This design was run with modified .lib files in place of the original ASAP7 PDK's. Gate delays, capacitances and power were changed (see the excerpt below), so these are not the results of the original ASAP7. The PDK's .lef, .gds and wire RC files are unchanged.

===== src/rtl/sortmax_key_loader.sv =====
// sortmax_key_loader
// Loads a serial key frame (KEYW data bits LSB first, then one odd-parity
// bit) into a shadow register, and only after the parity check passes
// transfers it to the locked FSM's key bus.  The locked FSM is held in
// reset for RST_HOLD cycles after the key is applied, and is then released.
//
// Ports:
//   clk       - single clock, rising edge
//   rst       - asynchronous active-high reset
//   key_sin   - serial key data, LSB first
//   key_sen   - serial enable; key_sin sampled only when high
//   relock    - clears the key and returns to IDLE (highest priority)
//   keyinput  - key bus to the locked FSM (only ever a fully checked key or 0)
//   fsm_rst   - active-high reset to the locked FSM (low only in RUN)
//   key_valid - high in RUN
//   key_err   - high in ERR (parity failure)
//   busy      - high in LOAD, CHECK and HOLD
//   dbg_state - current FSM state encoding, for observation only
//
// Handshake: there is no backpressure.  A serial bit transfers on every
// rising edge where key_sen=1 while the block is in IDLE or LOAD; in all
// other states key_sen/key_sin are ignored.
module sortmax_key_loader #(
  parameter int KEYW     = 8,
  parameter int RST_HOLD = 2
) (
  input  logic            clk,
  input  logic            rst,
  input  logic            key_sin,
  input  logic            key_sen,
  input  logic            relock,
  output logic [KEYW-1:0] keyinput,
  output logic            fsm_rst,
  output logic            key_valid,
  output logic            key_err,
  output logic            busy,
  output logic [2:0]      dbg_state
);

  localparam int CW = $clog2(KEYW + 1);
  localparam int HW = $clog2(RST_HOLD + 1);

  typedef enum logic [2:0] {
    IDLE  = 3'd0,
    LOAD  = 3'd1,
    CHECK = 3'd2,
    HOLD  = 3'd3,
    RUN   = 3'd4,
    ERR   = 3'd5
  } state_t;

  state_t          state;
  logic [KEYW-1:0] shadow;
  logic [CW-1:0]   count;
  logic            par_bit;
  logic [HW-1:0]   hold_cnt;

  assign dbg_state = state;

  always_ff @(posedge clk or posedge rst) begin
    if (rst) begin
      state     <= IDLE;
      shadow    <= '0;
      count     <= '0;
      par_bit   <= 1'b0;
      hold_cnt  <= '0;
      keyinput  <= '0;
      fsm_rst   <= 1'b1;
      key_valid <= 1'b0;
      key_err   <= 1'b0;
      busy      <= 1'b0;
    end else if (relock) begin
      // relock wins over everything, including a parity sample this cycle.
      state     <= IDLE;
      shadow    <= '0;
      count     <= '0;
      par_bit   <= 1'b0;
      hold_cnt  <= '0;
      keyinput  <= '0;
      fsm_rst   <= 1'b1;
      key_valid <= 1'b0;
      key_err   <= 1'b0;
      busy      <= 1'b0;
    end else begin
      case (state)
        IDLE: begin
          if (key_sen) begin
            shadow <= KEYW'(key_sin);
            count  <= CW'(1);
            busy   <= 1'b1;
            state  <= LOAD;
          end
        end

        LOAD: begin
          if (key_sen) begin
            if (count == CW'(KEYW)) begin
              par_bit <= key_sin;
              state   <= CHECK;
            end else begin
              // Shadow bits above count are still zero, so OR-in is a store.
              shadow <= shadow | (KEYW'(key_sin) << count);
              count  <= count + CW'(1);
            end
          end
        end

        CHECK: begin
          // Odd parity across data and parity bits.
          if (((^shadow) ^ par_bit) == 1'b1) begin
            keyinput <= shadow;
            hold_cnt <= HW'(RST_HOLD);
            state    <= HOLD;
          end else begin
            key_err <= 1'b1;
            busy    <= 1'b0;
            state   <= ERR;
          end
        end

        HOLD: begin
          if (hold_cnt == HW'(1)) begin
            fsm_rst   <= 1'b0;
            key_valid <= 1'b1;
            busy      <= 1'b0;
            hold_cnt  <= '0;
            state     <= RUN;
          end else begin
            hold_cnt <= hold_cnt - HW'(1);
          end
        end

        RUN: begin
          state <= RUN;
        end

        ERR: begin
          state <= ERR;
        end

        default: begin
          state     <= IDLE;
          shadow    <= '0;
          count     <= '0;
          keyinput  <= '0;
          fsm_rst   <= 1'b1;
          key_valid <= 1'b0;
          key_err   <= 1'b0;
          busy      <= 1'b0;
        end
      endcase
    end
  end

endmodule


===== config.mk =====
export PLATFORM = asap7
export DESIGN_NAME = sortmax_key_loader
export DESIGN_NICKNAME = d
export VERILOG_FILES = /design/src/rtl/sortmax_key_loader.sv
export SDC_FILE = /design/constraint.sdc
export NUM_CORES = 1
export LEC_CHECK = 0
export BC_NLDM_LIB_FILES = /design/modified/asap7sc7p5t_AO_RVT_FF_nldm_211120.lib /design/modified/asap7sc7p5t_INVBUF_RVT_FF_nldm_220122.lib /design/modified/asap7sc7p5t_OA_RVT_FF_nldm_211120.lib /design/modified/asap7sc7p5t_SIMPLE_RVT_FF_nldm_211120.lib /design/modified/asap7sc7p5t_SEQ_RVT_FF_nldm_220123.lib
export BUFFER_PORTS_ARGS = -buffer_cell BUFx4_ASAP7_75t_R
export CAP_MARGIN = 25
export CORE_MARGIN = 1
export CORE_UTILIZATION = 35
export CORNER = BC
export DETAILED_ROUTE_END_ITERATION = 8
export SYNTH_ARGS = -nofsm -noshare
export SYNTH_HDL_FRONTEND = slang
export SYNTH_SLANG_ARGS = --single-unit

===== constraint.sdc =====
# times in ps, capacitances in fF
create_clock -name clk -period 220 [get_ports clk]
set_input_delay 44 -clock clk [delete_from_list [all_inputs] [get_ports clk]]
set_output_delay 44 -clock clk [all_outputs]
set_load 1 [all_outputs]

===== asap7_excerpts/config.mk =====
# Excerpt of asap7/config.mk
# The design's config.mk overrides what is set with ?=.
export DONT_USE_CELLS          = *x1p*_ASAP7* *xp*_ASAP7*
export DONT_USE_CELLS          += SDF* ICG*
export MIN_ROUTING_LAYER       ?= M2
export MIN_CLK_ROUTING_LAYER   ?= M4
export MAX_ROUTING_LAYER       ?= M7

===== asap7_excerpts/tech.lef =====
# Excerpt of asap7/lef/asap7_tech_1x_201209.lef
LAYER M2
  TYPE ROUTING ;
  DIRECTION HORIZONTAL ;
  WIDTH 0.018 ;
  PITCH 0.045 0.036 ;
END M2
LAYER M3
  TYPE ROUTING ;
  DIRECTION VERTICAL ;
  PITCH 0.036 ;
  WIDTH 0.018 ;
END M3
LAYER M4
  TYPE ROUTING ;
  DIRECTION HORIZONTAL ;
  PITCH 0.048 ;
  WIDTH 0.024 ;
END M4
LAYER M5
  TYPE ROUTING ;
  DIRECTION VERTICAL ;
  PITCH 0.048 ;
  WIDTH 0.024 ;
END M5
LAYER M6
  TYPE ROUTING ;
  DIRECTION HORIZONTAL ;
  PITCH 0.064 ;
  WIDTH 0.032 ;
END M6
LAYER M7
  TYPE ROUTING ;
  DIRECTION VERTICAL ;
  PITCH 0.064 ;
  WIDTH 0.032 ;
  TYPE ROUTING ;
  DIRECTION VERTICAL ;
END M7
# Excerpt of asap7/lef/asap7sc7p5t_28_R_1x_220121a.lef
SITE asap7sc7p5t
  CLASS CORE ;
  SIZE 0.054 BY 0.270 ;
END asap7sc7p5t

===== asap7_excerpts/setRC.tcl =====
# Excerpt of asap7/setRC.tcl
# kohm/um and fF/um, for estimates until the routed wires are extracted.
set_layer_rc -layer M2 -resistance 4.62311E-02 -capacitance 1.84542E-01
set_layer_rc -layer M3 -resistance 3.63251E-02 -capacitance 1.53955E-01
set_layer_rc -layer M4 -resistance 2.03083E-02 -capacitance 1.89434E-01
set_layer_rc -layer M5 -resistance 1.93005E-02 -capacitance 1.71593E-01
set_layer_rc -layer M6 -resistance 1.18619E-02 -capacitance 1.76146E-01
set_layer_rc -layer M7 -resistance 1.25311E-02 -capacitance 1.47030E-01
set_wire_rc -signal -resistance 3.23151E-02 -capacitance 1.73323E-01
set_wire_rc -clock -resistance 5.13971E-02 -capacitance 1.44549E-01

===== asap7_excerpts/modified/cells.lib =====
/* Modified .lib (not the original ASAP7 values) */
/* An excerpt, not the whole library; the values are the modified ones that the flow read. It holds,
   for a selection of cell families, the type with the most instances after synthesis of run 1. Some
   cells of the worst setup path after layout of run 1 are included. Delay tables are given for some
   arcs of that path, cut to the rows and columns near its slews and loads. Where several tables fit
   an arc's edges, the slowest sets its delay; tables that set no delay on this path are left out.
   Further tables are examples, with their first few index points only. Units and nominal
   conditions, the same in each file, are given once. Everything else is left out. */
/* /design/modified/asap7sc7p5t_AO_RVT_FF_nldm_211120.lib (modified) */
library (asap7sc7p5t_AO_RVT_FF_nldm_211120) {
  delay_model : table_lookup;
  capacitive_load_unit (1,ff);
  leakage_power_unit : "1pW";
  time_unit : "1ps";
  voltage_unit : "1V";
  nom_voltage : 0.77;
  lu_table_template (delay_template_7x7_x1) {
    variable_1 : input_net_transition;
    variable_2 : total_output_net_capacitance;
  }
  cell (AO21x1_ASAP7_75t_R) {
    area : 0.08748;
    leakage_power () {
      value : 116.461;
    }
    pin (Y) {
      direction : output;
      function : "(A1 * A2) + (B)";
      timing () {
        related_pin : "A1";
        timing_sense : positive_unate;
        timing_type : combinational;
        cell_rise (delay_template_7x7_x1) {
          index_1 ("10, 20");
          index_2 ("0.72, 1.44, 2.88, 5.76");
          values ( \
            "9.75446, 11.4371, 14.442, 20.1224", \
            "10.828, 12.5414, 15.5783, 21.2879" \
          );
        }
      }
    }
    pin (A1) {
      direction : input;
      capacitance : 0.533207;
    }
    pin (A2) {
      direction : input;
      capacitance : 0.545389;
    }
    pin (B) {
      direction : input;
      capacitance : 0.545638;
    }
  }
}
/* /design/modified/asap7sc7p5t_INVBUF_RVT_FF_nldm_220122.lib (modified) */
library (asap7sc7p5t_INVBUF_RVT_FF_nldm_211120) {
  lu_table_template (delay_template_7x7_x1) {
    variable_1 : input_net_transition;
    variable_2 : total_output_net_capacitance;
  }
  power_lut_template (power_template_7x7_x1) {
    variable_1 : input_transition_time;
    variable_2 : total_output_net_capacitance;
  }
  cell (BUFx2_ASAP7_75t_R) {
    area : 0.0729;
    leakage_power () {
      value : 186.134;
    }
    pin (Y) {
      direction : output;
      function : "A";
    }
    pin (A) {
      direction : input;
      capacitance : 0.577042;
    }
  }
  cell (BUFx3_ASAP7_75t_R) {
    area : 0.08748;
    pin (Y) {
      direction : output;
      function : "A";
      timing () {
        related_pin : "A";
        timing_sense : positive_unate;
        timing_type : combinational;
        cell_rise (delay_template_7x7_x1) {
          index_1 ("20, 40, 80");
          index_2 ("2.88, 5.76, 11.52, 23.04");
          values ( \
            "11.3718, 13.2564, 16.678, 23.3648", \
            "13.7335, 15.6393, 19.121, 25.7782", \
            "16.8076, 18.7648, 22.2597, 28.9568" \
          );
        }
      }
    }
    pin (A) {
      direction : input;
      capacitance : 0.693513;
    }
  }
  cell (INVx1_ASAP7_75t_R) {
    area : 0.04374;
    leakage_power () {
      value : 75.6696;
    }
    pin (Y) {
      direction : output;
      function : "!A";
      timing () {
        related_pin : "A";
        timing_sense : negative_unate;
        timing_type : combinational;
        cell_rise (delay_template_7x7_x1) {
          index_1 ("5, 10");
          index_2 ("0.72, 1.44, 2.88");
          values ( \
            "3.50068, 4.83177, 7.43825", \
            "4.49689, 5.96524, 8.55998" \
          );
        }
      }
      internal_power () {
        related_pin : "A";
        rise_power (power_template_7x7_x1) {
          index_1 ("5, 10");
          index_2 ("0.72, 1.44, 2.88");
          values ( \
            "0.226365, 0.233135, 0.23869", \
            "0.217951, 0.222025, 0.226149" \
          );
        }
      }
    }
    pin (A) {
      direction : input;
      capacitance : 0.622182;
    }
  }
}
/* /design/modified/asap7sc7p5t_OA_RVT_FF_nldm_211120.lib (modified) */
library (asap7sc7p5t_OA_RVT_FF_nldm_211120) {
  lu_table_template (delay_template_7x7_x1) {
    variable_1 : input_net_transition;
    variable_2 : total_output_net_capacitance;
  }
  cell (OA21x2_ASAP7_75t_R) {
    area : 0.10206;
    leakage_power () {
      value : 291.247;
    }
    pin (Y) {
      direction : output;
      function : "(A1 * B) + (A2 * B)";
      timing () {
        related_pin : "A1";
        timing_sense : positive_unate;
        timing_type : combinational;
        cell_rise (delay_template_7x7_x1) {
          index_1 ("5, 10, 20");
          index_2 ("1.44, 2.88");
          values ( \
            "14.9911, 17.4166", \
            "16.3919, 18.818", \
            "19.0775, 21.4786" \
          );
        }
      }
    }
    pin (A1) {
      direction : input;
      capacitance : 0.772946;
    }
    pin (A2) {
      direction : input;
      capacitance : 0.810612;
    }
    pin (B) {
      direction : input;
      capacitance : 0.795401;
    }
  }
}
/* /design/modified/asap7sc7p5t_SIMPLE_RVT_FF_nldm_211120.lib (modified) */
library (asap7sc7p5t_SIMPLE_RVT_FF_nldm_250407) {
  lu_table_template (delay_template_7x7) {
    variable_1 : input_net_transition;
    variable_2 : total_output_net_capacitance;
  }
  power_lut_template (power_template_7x7) {
    variable_1 : input_transition_time;
    variable_2 : total_output_net_capacitance;
  }
  cell (AND3x1_ASAP7_75t_R) {
    area : 0.08748;
    cell_leakage_power : 172.813;
    leakage_power () {
      value : 172.813;
    }
    pin (Y) {
      direction : output;
      function : "(A * B * C)";
      timing () {
        related_pin : "A";
        timing_sense : positive_unate;
        timing_type : combinational;
        cell_rise (delay_template_7x7) {
          index_1 ("5, 10");
          index_2 ("0.72, 1.44, 2.88");
          values ( \
            "13.9499, 16.2171, 20.0886", \
            "15.062, 17.3167, 21.1821" \
          );
        }
      }
      internal_power () {
        related_pin : "C";
        rise_power (power_template_7x7) {
          index_1 ("5, 10");
          index_2 ("0.72, 1.44, 2.88");
          values ( \
            "0.394716, 0.405435, 0.41837", \
            "0.383077, 0.393681, 0.406656" \
          );
        }
      }
    }
    pin (A) {
      direction : input;
      capacitance : 0.836252;
    }
    pin (B) {
      direction : input;
      capacitance : 0.783932;
    }
    pin (C) {
      direction : input;
      capacitance : 0.826134;
    }
  }
  cell (NAND2x1_ASAP7_75t_R) {
    area : 0.08748;
    cell_leakage_power : 151.157;
    leakage_power () {
      value : 151.157;
    }
    pin (Y) {
      direction : output;
      function : "(!A) + (!B)";
      timing () {
        related_pin : "A";
        timing_sense : negative_unate;
        timing_type : combinational;
        cell_rise (delay_template_7x7) {
          index_1 ("5, 10");
          index_2 ("0.72, 1.44");
          values ( \
            "8.60798, 10.8305", \
            "10.4273, 12.6631" \
          );
        }
      }
    }
    pin (A) {
      direction : input;
      capacitance : 1.04661;
    }
    pin (B) {
      direction : input;
      capacitance : 1.04813;
    }
  }
  cell (NOR2x1_ASAP7_75t_R) {
    area : 0.08748;
    cell_leakage_power : 65.5982;
    leakage_power () {
      value : 65.5982;
    }
    pin (Y) {
      direction : output;
      function : "(!A * !B)";
      timing () {
        related_pin : "A";
        timing_sense : negative_unate;
        timing_type : combinational;
        cell_rise (delay_template_7x7) {
          index_1 ("5, 10, 20");
          index_2 ("0.72, 1.44, 2.88");
          values ( \
            "4.46188, 5.70414, 8.13384", \
            "5.26333, 6.54524, 8.9871", \
            "6.29585, 7.82425, 10.5375" \
          );
        }
      }
    }
    pin (A) {
      direction : input;
      capacitance : 1.05676;
    }
    pin (B) {
      direction : input;
      capacitance : 1.07106;
    }
  }
  cell (OR3x1_ASAP7_75t_R) {
    area : 0.08748;
    cell_leakage_power : 180.561;
    leakage_power () {
      value : 180.561;
    }
    pin (Y) {
      direction : output;
      function : "(A) + (B) + (C)";
      timing () {
        related_pin : "A";
        timing_sense : positive_unate;
        timing_type : combinational;
        cell_rise (delay_template_7x7) {
          index_1 ("5, 10, 20");
          index_2 ("0.72, 1.44, 2.88");
          values ( \
            "6.69031, 8.08429, 10.6971", \
            "7.63277, 9.02852, 11.6463", \
            "8.92011, 10.336, 12.9896" \
          );
        }
      }
    }
    pin (A) {
      direction : input;
      capacitance : 0.549104;
    }
    pin (B) {
      direction : input;
      capacitance : 0.515077;
    }
    pin (C) {
      direction : input;
      capacitance : 0.542865;
    }
  }
  cell (TIEHIx1_ASAP7_75t_R) {
    area : 0.04374;
    cell_leakage_power : 2.32644;
    leakage_power () {
      value : 2.32644;
    }
    pin (H) {
      direction : output;
      function : "1";
    }
  }
  cell (XNOR2x1_ASAP7_75t_R) {
    area : 0.17496;
    cell_leakage_power : 356.868;
    leakage_power () {
      value : 356.868;
    }
    pin (Y) {
      direction : output;
      function : "(A * B) + (!A * !B)";
      timing () {
        related_pin : "A";
        timing_sense : positive_unate;
        timing_type : combinational;
        when : "B";
        cell_rise (delay_template_7x7) {
          index_1 ("5, 10, 20, 40");
          index_2 ("1.44, 2.88, 5.76");
          values ( \
            "18.0583, 20.8549, 25.7003", \
            "19.6525, 22.4563, 27.3246", \
            "22.7101, 25.5385, 30.4492", \
            "26.9874, 29.8772, 34.8642" \
          );
        }
      }
      timing () {
        related_pin : "B";
        timing_sense : positive_unate;
        timing_type : combinational;
        when : "A";
        cell_rise (delay_template_7x7) {
          index_1 ("20, 40, 80");
          index_2 ("1.44, 2.88");
          values ( \
            "21.1904, 24.0402", \
            "24.1551, 27.0646", \
            "28.4377, 31.4438" \
          );
        }
      }
    }
    pin (A) {
      direction : input;
      capacitance : 1.44585;
    }
    pin (B) {
      direction : input;
      capacitance : 1.46135;
    }
  }
}
/* /design/modified/asap7sc7p5t_SEQ_RVT_FF_nldm_220123.lib (modified) */
library (asap7sc7p5t_SEQ_RVT_FF_nldm_220123) {
  lu_table_template (delay_template_7x7) {
    variable_1 : input_net_transition;
    variable_2 : total_output_net_capacitance;
  }
  power_lut_template (passive_power_template_7x1) {
    variable_1 : input_transition_time;
  }
  cell (DFFASRHQNx1_ASAP7_75t_R) {
    area : 0.37908;
    leakage_power () {
      value : 396.596;
    }
    pin (QN) {
      direction : output;
      function : "IQN";
      timing () {
        related_pin : "CLK";
        timing_sense : non_unate;
        timing_type : rising_edge;
        cell_rise (delay_template_7x7) {
          index_1 ("10, 20");
          index_2 ("2.88, 5.76");
          values ( \
            "50.2251, 60.3849", \
            "53.0682, 63.2311" \
          );
        }
      }
    }
    pin (CLK) {
      direction : input;
      capacitance : 0.503152;
      internal_power () {
        when : "(!D * !RESETN * !SETN * !QN)";
        rise_power (passive_power_template_7x1) {
          index_1 ("5, 10");
          values ( \
            "0.371295, 0.365923" \
          );
        }
      }
    }
    pin (D) {
      direction : input;
      capacitance : 0.623429;
    }
    pin (RESETN) {
      direction : input;
      capacitance : 0.802909;
    }
    pin (SETN) {
      direction : input;
      capacitance : 1.16446;
    }
    ff (IQN,IQNN) {
      clear : "!SETN";
      clocked_on : "CLK";
      next_state : "!D";
      preset : "!RESETN";
    }
  }
}

Results with the modified .lib:
The excerpt's cells in the synthesized netlist of run 1 --
Cells by type:
- DFFASRHQNx1 | number 30, total area 11.372 um2
- INVx1 | number 29, total area 1.268 um2
- AND3x1 | number 13, total area 1.137 um2
- NAND2x1 | number 12, total area 1.050 um2
- AO21x1 | number 11, total area 0.962 um2
- BUFx2 | number 11, total area 0.802 um2
- XNOR2x1 | number 5, total area 0.875 um2
- OA21x2 | number 5, total area 0.510 um2
- NOR2x1 | number 5, total area 0.437 um2
- OR3x1 | number 5, total area 0.437 um2
- BUFx3 | number 1, total area 0.087 um2
- TIEHIx1 | number 1, total area 0.044 um2
- other types (16) | number 56, total area 6.998 um2
- all cells | number 184, total area 25.982 um2

Slew, load and delay along the final worst setup path of run 1 --
Loads are pin plus wire capacitance. Wire resistance can move a delay away from a plain table lookup.
Launch: path type reg2reg, clock arrival at the launching flip-flop 24.0 ps
Arcs:
- DFFASRHQNx1 | arc CLK->QN, edge in and out rise->rise, input wire delay 0.0 ps, slew at the input 15.2 ps, fanout 3, load 3.30 fF, cell delay 53.1 ps, output arrival 77.1 ps
- XNOR2x1 | arc A->Y, edge in and out rise->rise, input wire delay 0.4 ps, slew at the input 31.9 ps, fanout 1, load 1.60 fF, cell delay 25.5 ps, output arrival 103.0 ps
- XNOR2x1 | arc A->Y, edge in and out rise->rise, input wire delay 0.1 ps, slew at the input 23.4 ps, fanout 1, load 1.54 fF, cell delay 23.6 ps, output arrival 126.7 ps
- XNOR2x1 | arc B->Y, edge in and out rise->rise, input wire delay 0.1 ps, slew at the input 20.8 ps, fanout 1, load 1.46 fF, cell delay 21.3 ps, output arrival 148.1 ps
- XNOR2x1 | arc A->Y, edge in and out rise->rise, input wire delay 0.1 ps, slew at the input 18.4 ps, fanout 5, load 3.68 fF, cell delay 26.2 ps, output arrival 174.4 ps
- BUFx3 | arc A->Y, edge in and out rise->rise, input wire delay 0.3 ps, slew at the input 32.7 ps, fanout 12, load 11.45 fF, cell delay 17.3 ps, output arrival 192.0 ps
- AO21x1 | arc A1->Y, edge in and out rise->rise, input wire delay 1.3 ps, slew at the input 18.7 ps, fanout 3, load 1.71 fF, cell delay 12.9 ps, output arrival 206.2 ps
- AO21x1 | arc A1->Y, edge in and out rise->rise, input wire delay 0.1 ps, slew at the input 10.1 ps, fanout 1, load 0.84 fF, cell delay 10.0 ps, output arrival 216.4 ps
At the end point: arrival time 216.4 ps, required time 230.1 ps, setup slack 13.6 ps

Results with the modified .lib:
==> flow_summary.rst, run 1 <==
.. list-table::
   :header-rows: 1

   * - Metric
     - Value
   * - Required time reported for the critical path endpoint
     - 230 ps
   * - Pins over their slew limit
     - 0
   * - Via count of the first global-routing pass
     - 1,641
   * - Maximum fanout along the worst path
     - 12
   * - Wire per inst
     - 1.55 µm
   * - Non-filler instance count after layout
     - 301
   * - DRC marker count from the first detailed-route iteration
     - 51
   * - Height of the die
     - 10.6 µm
   * - Register-to-register setup slack
     - 14 ps
   * - Yosys cell types
     - 28
   * - Largest cells by area after synthesis
     - DFFASRHQNx1_ASAP7_75t_R, AOI211x1_ASAP7_75t_R, INVx1_ASAP7_75t_R
   * - Drt pass-1 iters
     - 4
   * - Count of pins on the block boundary
     - 20
   * - Sum of net half-perimeters after detailed placement
     - approximately 370 µm
   * - Critical path, cell by cell
     - XNOR2x1 -> XNOR2x1 -> XNOR2x1 -> XNOR2x1 -> BUFx3 -> AO21x1 -> AO21x1
   * - Startpoint class of the critical path
     - flip-flop
   * - Number of resized instances in the post-cts repair step
     - 0
   * - Reg clk slew, reported paths
     - 15 ps
   * - Power density normalized to cell area
     - 30,800 nW/µm²
   * - Slowest cell on crit path
     - DFFASRHQNx1_ASAP7_75t_R
   * - Clock tree from TritonCTS
     - built
   * - Flip-flop and latch count after synthesis
     - 30
   * - Syn. warnings
     - 1
   * - Core region area
     - roughly 72 µm²
   * - Total Routed Length
     - 467 µm
   * - Wire length of the first global-routing pass
     - 781 µm
   * - Crit path largest cell delay
     - 53 ps
   * - # fillers
     - 381
   * - CP Buf/Inv Count
     - 1
   * - Maximum buffer depth of the clock tree
     - 2
   * - Clock Latency Late Sink
     - 24 ps
   * - Static leakage
     - 32.8 nW
   * - Master cell of the clock root buffer
     - BUFx2_ASAP7_75t_R
   * - Actual transition at the worst max-transition pin
     - 55.8 ps
   * - Path type of the worst min-delay path
     - primary input to flip-flop
   * - Syn Inst Count
     - between 150 and 200
   * - Initial Util
     - 36.2%
   * - DIE AREA
     - 113 µm²
   * - Cell Area, Synth
     - roughly 26 µm²
   * - Ys flop type
     - DFFASRHQNx1_ASAP7_75t_R
   * - Number of nets with antenna violations after detailed routing
     - 0
   * - Total global routing track utilization
     - 5.48%
   * - Share of the clock period used by the worst path
     - 93.8%
   * - Total Negative Setup Slacks
     - 0 ps
   * - CTS Sinks
     - 30
   * - Routability-driven placement congestion ratio
     - 0.533
   * - Pin count of the biggest net entering global routing
     - 20
   * - Maximum VDD drop
     - 0.00492 V
   * - Start-to-end type of the worst setup path
     - flip-flop to flip-flop
   * - Worst setup EP type
     - flip-flop
   * - Die Wd
     - ~11 µm
   * - CTS H-Tree Depth
     - 2
   * - Top achievable clock speed
     - 4850 MHz
   * - Cell family with the largest share of critical-path delay
     - XOR/XNOR gates
   * - Setup bufs post-CTS
     - 0
   * - Reported max-cap violation count
     - 0
   * - TritonCTS buffer count
     - 5
   * - Skew final
     - 2.30 ps
   * - Share of cells above drive strength 1
     - 26.4%
   * - Final core utilization
     - between 40% and 50%
   * - Number of vias after detailed routing
     - 1,784
   * - Cell type with the largest total area after synthesis
     - DFFASRHQNx1_ASAP7_75t_R
   * - Worst hold slack
     - 22.2 ps
   * - Number of remaining DRC errors
     - 0
   * - Fin crit period
     - 206 ps
   * - Outcome
     - finished clean
   * - Layout overhead on the synthesized area
     - 22.2%
   * - Sequential cell area fraction in the yosys report
     - a little over two fifths
   * - Number of diodes
     - 0
   * - Number of cells after detailed placement
     - 293
   * - Async set or reset register ratio after synthesis
     - 100%
   * - RSZ-0062 raised after global routing
     - false
   * - Grt total ovfl
     - 0
   * - Overall power after layout
     - 0.978 mW
   * - Data arrival at the endpoint of the critical path
     - 216 ps
   * - Endpoints failing hold
     - 0
   * - Final Net Count
     - 243
   * - Area share of the largest cell type after synthesis
     - between 40% and 50%
   * - Average cell area after synthesis
     - approximately 0.14 µm²
   * - Hold buffer count at cts
     - 0
   * - Final number of setup-violating endpoints
     - 0
   * - Port Buffer Count
     - 19
   * - Via density
     - 5.93
   * - Std-Cell Rows
     - 31
   * - Slew HR
     - between 80% and 90%
   * - Most frequent cell on the critical path
     - XNOR2x1_ASAP7_75t_R
## synth_stat cells (3+ instances only)
| library cell | count |
|---|---|
| OR3x1_ASAP7_75t_R | 5 |
| BUFx2_ASAP7_75t_R | 11 |
| AO32x1_ASAP7_75t_R | 3 |
| XNOR2x2_ASAP7_75t_R | 3 |
| XNOR2x1_ASAP7_75t_R | 5 |
| AND3x1_ASAP7_75t_R | 13 |
| OA211x2_ASAP7_75t_R | 3 |
| OR4x1_ASAP7_75t_R | 4 |
| AND2x2_ASAP7_75t_R | 10 |
| AO21x1_ASAP7_75t_R | 11 |
| AOI211x1_ASAP7_75t_R | 8 |
| INVx1_ASAP7_75t_R | 29 |
| OAI21x1_ASAP7_75t_R | 3 |
| AND4x1_ASAP7_75t_R | 4 |
| NOR2x1_ASAP7_75t_R | 5 |
| OA21x2_ASAP7_75t_R | 5 |
| NAND2x1_ASAP7_75t_R | 12 |
| AOI21x1_ASAP7_75t_R | 10 |
| DFFASRHQNx1_ASAP7_75t_R | 30 |
## final timing paths
check,end,depth (start not counted),startpoint
setup / recovery,keyinput[1],7,shadow[6]
hold / removal,hold_cnt[0],2,relock
setup reg to reg,keyinput[1],7,shadow[6]
hold reg to reg,key_err,1,key_err
max in group asynchronous,count[0],3,rst
min in group asynchronous,keyinput[0],2,rst
## cells by family (layout without fill, tap and decap cells)
family                 after synthesis  count (layout)  share of synthesized area [%]
buffers and inverters               41              67                           8.31
AO/OA/AOI/OAI                       47              47                           22.1
other                                1              30                          0.168
flip-flops                          30              30                           43.8
AND/OR/NAND/NOR                     56              56                           19.8
XOR/XNOR                             9               9                           5.84
## layout by cell type (no fill, tap or decap), types with 4 or more instances in the layout
| cell | count |
|---|---|
| DFFASRHQNx1_ASAP7_75t_R | 30 |
| TIEHIx1_ASAP7_75t_R | 30 |
| INVx1_ASAP7_75t_R | 29 |
| BUFx4_ASAP7_75t_R | 19 |
| AND3x1_ASAP7_75t_R | 13 |
| NAND2x1_ASAP7_75t_R | 12 |
| AO21x1_ASAP7_75t_R | 11 |
| BUFx3_ASAP7_75t_R | 11 |
| AND2x2_ASAP7_75t_R | 10 |
| AOI21x1_ASAP7_75t_R | 10 |
| AOI211x1_ASAP7_75t_R | 8 |
| NOR2x1_ASAP7_75t_R | 5 |
| XNOR2x1_ASAP7_75t_R | 5 |
| OR3x1_ASAP7_75t_R | 5 |
| OA21x2_ASAP7_75t_R | 5 |
| BUFx2_ASAP7_75t_R | 5 |
| OR4x1_ASAP7_75t_R | 4 |
| AND4x1_ASAP7_75t_R | 4 |
## sequential cells by signal, indices dropped and copies added (netlist names)
name and cells:
key_valid 1, dbg_state 3, hold_cnt 2, count 4, key_err 1, par_bit 1
fsm_rst 1, shadow 8, keyinput 8, busy 1
## through the flow
| stage | setup slack [ps] | instance area [µm²] |
|---|---|---|
| after detailed placement | 17.8 | 31.1 |
| final | 13.6 | 31.8 |
| after floorplan | 18.3 | 27.3 |
| after global routing | 8.52 | 31.8 |
| after CTS | 13.7 | 31.8 |
| after global placement | 20.5 | 31.1 |
## per-layer routing
metal	GRT usage [%]	wire length, µm	up-vias
M1	-	-	685
M2	12.5	189	991
M3	10.4	224	93
M4	2.18	41	15
M5	1.70	11	0
M6	0	0	0
M7	0	0	-
## cell type report
type                       count  area [µm²]  area share, %
tie                           30        1.31           4.13
tap                           62        1.81           5.69
sequential                    30        11.4           35.8
multi-input combinational    112        12.4           39.1
clock inverter                 2       0.146          0.459
clock buffer                   6       0.539           1.70
inverter                      29        1.27           3.99
timing repair buffer          30        2.90           9.14
## power breakdown
group	internal [mW]	switching [mW]	total, mW
Clock	0.0881	0.0755	0.164
Combinational	0.294	0.253	0.548
Sequential	0.235	0.0321	0.267
Total	0.617	0.361	0.978
Note: power is estimated with default switching activity, not from simulation.
==> inputs of run 2 (changes only) <==
--- a/config.mk
+++ b/config.mk
@@ -12,6 +12,7 @@
 export CORE_UTILIZATION = 35
 export CORNER = BC
 export DETAILED_ROUTE_END_ITERATION = 8
+export GPL_TIMING_DRIVEN = 0
 export SYNTH_ARGS = -nofsm -noshare
 export SYNTH_HDL_FRONTEND = slang
 export SYNTH_SLANG_ARGS = --single-unit
Results with the modified .lib:
==> flow_summary.rst, run 2 (synthesis results as in run 1) <==
.. list-table::
   :header-rows: 1

   * - Metric
     - Value
   * - Layout overhead on the synthesized area
     - 22.8%
   * - DIE AREA
     - 113 µm²
   * - Top library cells by usage in the layout, fill and taps aside
     - DFFASRHQNx1_ASAP7_75t_R, TIEHIx1_ASAP7_75t_R, INVx1_ASAP7_75t_R, BUFx4_ASAP7_75t_R, BUFx2_ASAP7_75t_R
   * - DRC marker count from the first detailed-route iteration
     - 35
   * - Grt total ovfl
     - 0
   * - CP endpoint
     - busy
   * - FF-to-FF End
     - busy
   * - Path type of the worst min-delay path
     - primary input to flip-flop
   * - Startpoint class of the critical path
     - flip-flop
   * - Via count of the first global-routing pass
     - 1,644
   * - Master cell of the clock root buffer
     - BUFx2_ASAP7_75t_R
   * - Height of the die
     - 10.6 µm
   * - Critical Path Source
     - shadow[4]
   * - Number of nets with antenna violations after detailed routing
     - 0
   * - Largest registers
     - keyinput (8), shadow (8), count (4)
   * - Number of diodes
     - 0
   * - Share of cells above drive strength 1
     - 26.7%
   * - CTS Sinks
     - 30
   * - Pins over their slew limit
     - 0
   * - Number of remaining DRC errors
     - 0
   * - Die Wd
     - 10.6 µm
   * - Drt pass-1 iters
     - 3
   * - Endpoints failing hold
     - 0
   * - Skew final
     - about 1.9 ps
   * - Total global routing track utilization
     - 5.28%
   * - Total Routed Length
     - 451 µm
   * - Fin crit period
     - 213 ps
   * - Final Cell Area
     - 31.9 µm²
   * - Slew HR
     - roughly three fifths
   * - Static leakage
     - 32.6 nW
   * - Reported max-cap violation count
     - 0
   * - Startpoint of the lowest-slack register-to-register path
     - shadow[4]
   * - Pin count of the biggest net entering global routing
     - 31
   * - Top achievable clock speed
     - 4700 MHz
   * - Maximum fanout along the worst path
     - 7
   * - Outcome
     - finished clean
   * - Core region area
     - 71.9 µm²
   * - Initial Util
     - a little over a third
   * - Register-to-register setup slack
     - 7 ps
   * - Required time reported for the critical path endpoint
     - 230 ps
   * - Clock tree from TritonCTS
     - built
   * - Wire per inst
     - 1.49 µm
   * - Data arrival at the endpoint of the critical path
     - around 220 ps
   * - Final number of setup-violating endpoints
     - 0
   * - Final core utilization
     - around 44%
   * - TritonCTS buffer count
     - 5
   * - Final Net Count
     - 244
   * - Share of the clock period used by the worst path
     - 96.8%
   * - Count of pins on the block boundary
     - 20
   * - Wire length of the first global-routing pass
     - 757 µm
   * - Power density normalized to cell area
     - approximately 33,000 nW/µm²
   * - Start-to-end type of the worst setup path
     - flip-flop to flip-flop
   * - Post-DP Area
     - about 31 µm²
   * - CTS H-Tree Depth
     - 2
   * - Sum of net half-perimeters after detailed placement
     - 343 µm
   * - Hold buffer count at cts
     - 0
   * - Reg clk slew, reported paths
     - around 15 ps
   * - Register-to-Register Path Depth
     - 7
   * - Clock Latency Late Sink
     - around 24 ps
   * - Actual transition at the worst max-transition pin
     - around 130 ps
   * - Number of vias after detailed routing
     - 1,749
   * - Via density
     - slightly below 6
   * - Worst setup EP type
     - flip-flop
   * - Routability-driven placement congestion ratio
     - 0.505
   * - Std-Cell Rows
     - 31
   * - RSZ-0062 raised after global routing
     - true
   * - Maximum buffer depth of the clock tree
     - 2
   * - Maximum VDD drop
     - 0.00599 V
   * - Port Buffer Count
     - 19
[run 2: cell types whose count changed in the layout (fill, tap and decap cells not counted)]
cell | previous run | this run
BUFx3_ASAP7_75t_R | 11 | 1
BUFx8_ASAP7_75t_R | 1 | 0
BUFx12_ASAP7_75t_R | 0 | 2
BUFx2_ASAP7_75t_R | 5 | 16
INVx3_ASAP7_75t_R | 2 | 1
[run 2: repair_timing]
item,CTS,global route
resized for setup,0,0
setup endpoints to repair,0,2
setup buffers,0,0
[run 2: cell type report]
| class | count | area (µm²) |
|---|---|---|
| Clock buffer | 7 | 0.831 |
| Inverter | 29 | 1.27 |
| Fill cell | 383 | 40.0 |
| Sequential cell | 30 | 11.4 |
| Tie cell | 30 | 1.31 |
| Buffer | 12 | 0.889 |
| Tap cell | 62 | 1.81 |
| Timing Repair Buffer | 19 | 1.94 |
| Clock inverter | 1 | 0.0729 |
| Multi-Input combinational cell | 112 | 12.4 |
[run 2: routing by layer]
| layer | track usage (%) | share of wire [%] | up-vias | wire length [µm] |
|---|---|---|---|---|
| M1 | - | - | 687 | - |
| M2 | 12.0 | 42 | 977 | 190 |
| M3 | 10.0 | 47 | 74 | 212 |
| M4 | 2.25 | 8.4 | 11 | 38 |
| M5 | 1.59 | 2.0 | 0 | 9 |
| M6 | 0 | 0 | 0 | 0 |
| M7 | 0 | 0 | - | 0 |
[run 2: through the flow]
stage               std cells  setup TNS [ps]  total power [mW]  setup slack, ps  hold WS [ps]
floorplan                 213               0             0.695             18.3          36.3
global placement          294               0             0.821             7.21          37.6
detailed placement        294               0             0.823             7.26          38.0
CTS                       302               0              1.05             4.27          22.2
global route              302          -0.469              1.08           -0.270          21.6
finish                    302               0              1.04             7.12          23.0
[run 2: worst min-delay path by stage]
stage | startpoint | cells after the start | end | slack (ps)
CTS | relock | 2 | hold_cnt[0] | 22
detailed placement | key_err | 1 | key_err | 38
finish | relock | 2 | hold_cnt[0] | 23
global route | relock | 2 | hold_cnt[0] | 22
global placement | key_valid | 1 | key_valid | 38
floorplan | key_err | 1 | key_err | 36
[run 2: worst max-delay path, stage by stage, from the launching register on]
cell,delay [ps]
DFFASRHQNx1_ASAP7_75t_R,55
XNOR2x1_ASAP7_75t_R,26
XNOR2x1_ASAP7_75t_R,22
XNOR2x1_ASAP7_75t_R,22
XNOR2x1_ASAP7_75t_R,32
AO221x1_ASAP7_75t_R,20
AO32x1_ASAP7_75t_R,13
BUFx2_ASAP7_75t_R,8
[run 2: power by group]
group | internal (mW) | switching, mW | total, mW
registers | 0.235 | 0.0273 | 0.262
logic | 0.295 | 0.257 | 0.552
clock network | 0.149 | 0.0763 | 0.226
total | 0.679 | 0.360 | 1.04
==> inputs of run 3 (changes only) <==
--- a/config.mk
+++ b/config.mk
@@ -5,14 +5,17 @@
 export SDC_FILE = /design/constraint.sdc
 export NUM_CORES = 1
 export LEC_CHECK = 0
+export ABC_AREA = 1
 export BC_NLDM_LIB_FILES = /design/modified/asap7sc7p5t_AO_RVT_FF_nldm_211120.lib /design/modified/asap7sc7p5t_INVBUF_RVT_FF_nldm_220122.lib /design/modified/asap7sc7p5t_OA_RVT_FF_nldm_211120.lib /design/modified/asap7sc7p5t_SIMPLE_RVT_FF_nldm_211120.lib /design/modified/asap7sc7p5t_SEQ_RVT_FF_nldm_220123.lib
 export BUFFER_PORTS_ARGS = -buffer_cell BUFx4_ASAP7_75t_R
 export CAP_MARGIN = 25
+export CORE_ASPECT_RATIO = 0.7
 export CORE_MARGIN = 1
 export CORE_UTILIZATION = 35
 export CORNER = BC
 export DETAILED_ROUTE_END_ITERATION = 8
 export GPL_TIMING_DRIVEN = 0
+export PLACE_DENSITY = 0.59
 export SYNTH_ARGS = -nofsm -noshare
 export SYNTH_HDL_FRONTEND = slang
 export SYNTH_SLANG_ARGS = --single-unit
Results with the modified .lib:
==> flow_summary.rst, run 3 <==
.. list-table::
   :header-rows: 1

   * - Metric
     - Value
   * - Outcome
     - finished clean
   * - Drt pass-1 iters
     - 3
   * - Flip-flop and latch count after synthesis
     - 30
   * - Grt total ovfl
     - 0
   * - Core region area
     - approximately 90 µm²
   * - Via count of the first global-routing pass
     - slightly below 2,000
   * - Wire length of the first global-routing pass
     - 918 µm
   * - Ys flop type
     - DFFASRHQNx1_ASAP7_75t_R
   * - Pin count of the biggest net entering global routing
     - 31
   * - Startpoint of the lowest-slack register-to-register path
     - shadow[2]
   * - Number of remaining DRC errors
     - 0
   * - Power density normalized to cell area
     - between 30,000 and 40,000 nW/µm²
   * - Total Routed Length
     - between 500 and 600 µm
   * - Endpoints failing hold
     - 0
   * - Final number of setup-violating endpoints
     - 0
   * - Number of nets with antenna violations after detailed routing
     - 0
   * - Path type of the worst min-delay path
     - primary input to flip-flop
   * - Number of diodes
     - 0
   * - Std-Cell Rows
     - 29
   * - Master cell of the clock root buffer
     - BUFx4_ASAP7_75t_R
   * - Maximum VDD drop
     - 0.00681 V
   * - Syn Inst Count
     - 269
   * - Largest registers
     - keyinput (8), shadow (8), count (4)
   * - Area share of the largest cell type after synthesis
     - 34.7%
   * - Share of cells above drive strength 1
     - around a quarter
   * - Sum of net half-perimeters after detailed placement
     - approximately 420 µm
   * - Total Negative Setup Slacks
     - 0 ps
   * - Hold buffer count at cts
     - 0
   * - DIE AREA
     - 137 µm²
   * - Number of vias after detailed routing
     - 2,191
   * - Overall power after layout
     - around 1.3 mW
   * - Reported max-cap violation count
     - 0
   * - Sequential cell area fraction in the yosys report
     - between 30% and 40%
   * - Startpoint class of the critical path
     - flip-flop
   * - RSZ-0062 raised after global routing
     - false
   * - Cell family with the largest share of critical-path delay
     - flip-flops
   * - Maximum buffer depth of the clock tree
     - 2
   * - Non-filler instance count after layout
     - ~380
   * - Worst setup EP type
     - flip-flop
   * - Skew final
     - about 1.7 ps
   * - Detailed-routing wirelength on M2
     - 270 µm
   * - Most frequent standard cell in the layout excluding fill and tap cells
     - NOR2x1_ASAP7_75t_R
   * - Setup slack of the critical path after layout
     - 33.3 ps
   * - Critical path, cell by cell
     - INVx3 -> NOR2x1 -> NOR2x1 -> NOR2x1 -> NOR3x1 -> NOR2x1 -> NOR2x2 -> NOR2x2 -> AOI21x1 -> BUFx6f -> NOR2x1 -> AOI21x1
   * - Yosys cell types
     - 27
   * - CP Buf/Inv Count
     - 2
   * - Required time reported for the critical path endpoint
     - 232 ps
   * - Port Buffer Count
     - 17
   * - Clock Latency Late Sink
     - 26 ps
   * - Most frequent cell after synthesis
     - NOR2x1_ASAP7_75t_R
   * - M3 wire length
     - ~230 µm
   * - Critical Path Source
     - shadow[2]
   * - Setup bufs post-CTS
     - 0
   * - Fin crit period
     - 187 ps
   * - TritonCTS buffer count
     - 5
   * - Syn. warnings
     - 1
   * - Start point of the worst hold path
     - relock
   * - Data arrival at the endpoint of the critical path
     - roughly 200 ps
   * - Average cell area after synthesis
     - 0.122 µm²
   * - DRC marker count from the first detailed-route iteration
     - 43
   * - Crit path largest cell delay
     - 61 ps
   * - Share of the clock period used by the worst path
     - 84.9%
   * - Slew HR
     - 58.7%
   * - Post-Place Setup Slack
     - 35.3 ps
   * - Final core utilization
     - approximately 43%
   * - M4 WL
     - between 30 and 40 µm
   * - Number of resized instances in the post-cts repair step
     - 0
   * - Actual transition at the worst max-transition pin
     - 132 ps
   * - Slowest cell on crit path
     - DFFASRHQNx1_ASAP7_75t_R
   * - Initial Util
     - between 30% and 40%
   * - Via density
     - 5.75
   * - Largest cells by area after synthesis
     - DFFASRHQNx1_ASAP7_75t_R, NOR2x1_ASAP7_75t_R, AOI21x1_ASAP7_75t_R
   * - CTS H-Tree Depth
     - 2
   * - CTS Sinks
     - 30
   * - Most frequent cell on the critical path
     - NOR2x1_ASAP7_75t_R
   * - Top achievable clock speed
     - 5360 MHz
   * - Routability-driven placement congestion ratio
     - 0.565
   * - Async set or reset register ratio after synthesis
     - 100%
   * - Reg clk slew, reported paths
     - between 10 and 15 ps
   * - Total global routing track utilization
     - under 10%
   * - Static leakage
     - around 37 nW
   * - Pins over their slew limit
     - 0
   * - Cell Area, Synth
     - 32.7 µm²
   * - Die Wd
     - 13.6 µm
   * - Maximum fanout along the worst path
     - 10
   * - Final Net Count
     - 327
   * - Most numerous cell types in the synthesized netlist
     - NOR2x1_ASAP7_75t_R, INVx1_ASAP7_75t_R, DFFASRHQNx1_ASAP7_75t_R
   * - Wire per inst
     - 1.45 µm
   * - Height of the die
     - around 10 µm
   * - Worst hold slack
     - 25.1 ps
   * - Count of pins on the block boundary
     - 20
   * - Final Cell Area
     - roughly 38 µm²
   * - Number of cells after detailed placement
     - between 300 and 400
   * - Cell type with the largest total area after synthesis
     - DFFASRHQNx1_ASAP7_75t_R
   * - Layout overhead on the synthesized area
     - 17.6%
   * - # fillers
     - 498
   * - Start-to-end type of the worst setup path
     - flip-flop to flip-flop
   * - Clock tree from TritonCTS
     - built
   * - Post-DP Area
     - 37.4 µm²
   * - Top library cells by usage in the layout, fill and taps aside
     - NOR2x1_ASAP7_75t_R, INVx1_ASAP7_75t_R, DFFASRHQNx1_ASAP7_75t_R, TIEHIx1_ASAP7_75t_R, AOI21x1_ASAP7_75t_R
==> run 3: cell types whose count changed after synthesis, moves of 7 or more <==
cell	previous run	this run
AOI211x1_ASAP7_75t_R	8	1
AOI21x1_ASAP7_75t_R	10	28
NOR3x1_ASAP7_75t_R	1	9
AND2x2_ASAP7_75t_R	10	1
BUFx2_ASAP7_75t_R	11	2
INVx2_ASAP7_75t_R	0	10
INVx1_ASAP7_75t_R	29	50
NOR2x1_ASAP7_75t_R	5	68
OA21x2_ASAP7_75t_R	5	13
NOR2x2_ASAP7_75t_R	0	9
==> run 3: kinds of logic (layout without fill, tap and decap cells) <==
group | Yosys count | after routing | share of synthesized area, %
simple gates | 113 | 113 | 34.9
compound gates | 51 | 51 | 17.5
flops | 30 | 30 | 34.7
xor+xnor | 1 | 1 | 0.490
other cells | 1 | 30 | 0.134
buf+inv | 73 | 98 | 12.2
==> run 3: cell type report <==
type | count | area, µm² | share of cell area (%)
flip-flops and latches | 30 | 11.4 | 29.6
clock buffers | 7 | 0.977 | 2.54
clock inverters | 1 | 0.0729 | 0.189
well taps | 58 | 1.69 | 4.40
multi-input cells | 165 | 17.3 | 45.0
inverters | 66 | 3.22 | 8.37
repair buffers | 17 | 1.74 | 4.51
tie cells | 30 | 1.31 | 3.41
plain buffers | 7 | 0.787 | 2.05
==> run 3: worst paths after layout <==
check | endpoint | slack (ps) | cells past startpoint
max reg2reg | keyinput[2] | 33 | 12
min | par_bit | 25 | 2
min reg2reg | key_err | 38 | 1
max | keyinput[2] | 33 | 12
min in group asynchronous | key_valid | 46 | 2
max in group asynchronous | fsm_rst | 124 | 2
==> run 3: power by group <==
part	switching (mW)	internal, mW	total, mW
Clock	0.0790	0.187	0.266
Combinational	0.368	0.387	0.755
Sequential	0.0419	0.279	0.321
Total	0.489	0.853	1.34
==> run 3: layer usage <==
layer,track usage [%],up-vias,part of all wire [%]
M6,0,0,0
M1,-,894,-
M3,9.06,64,42
M2,13.9,1223,49
M5,1.36,0,2.2
M4,1.77,10,6.3
M7,0,-,0
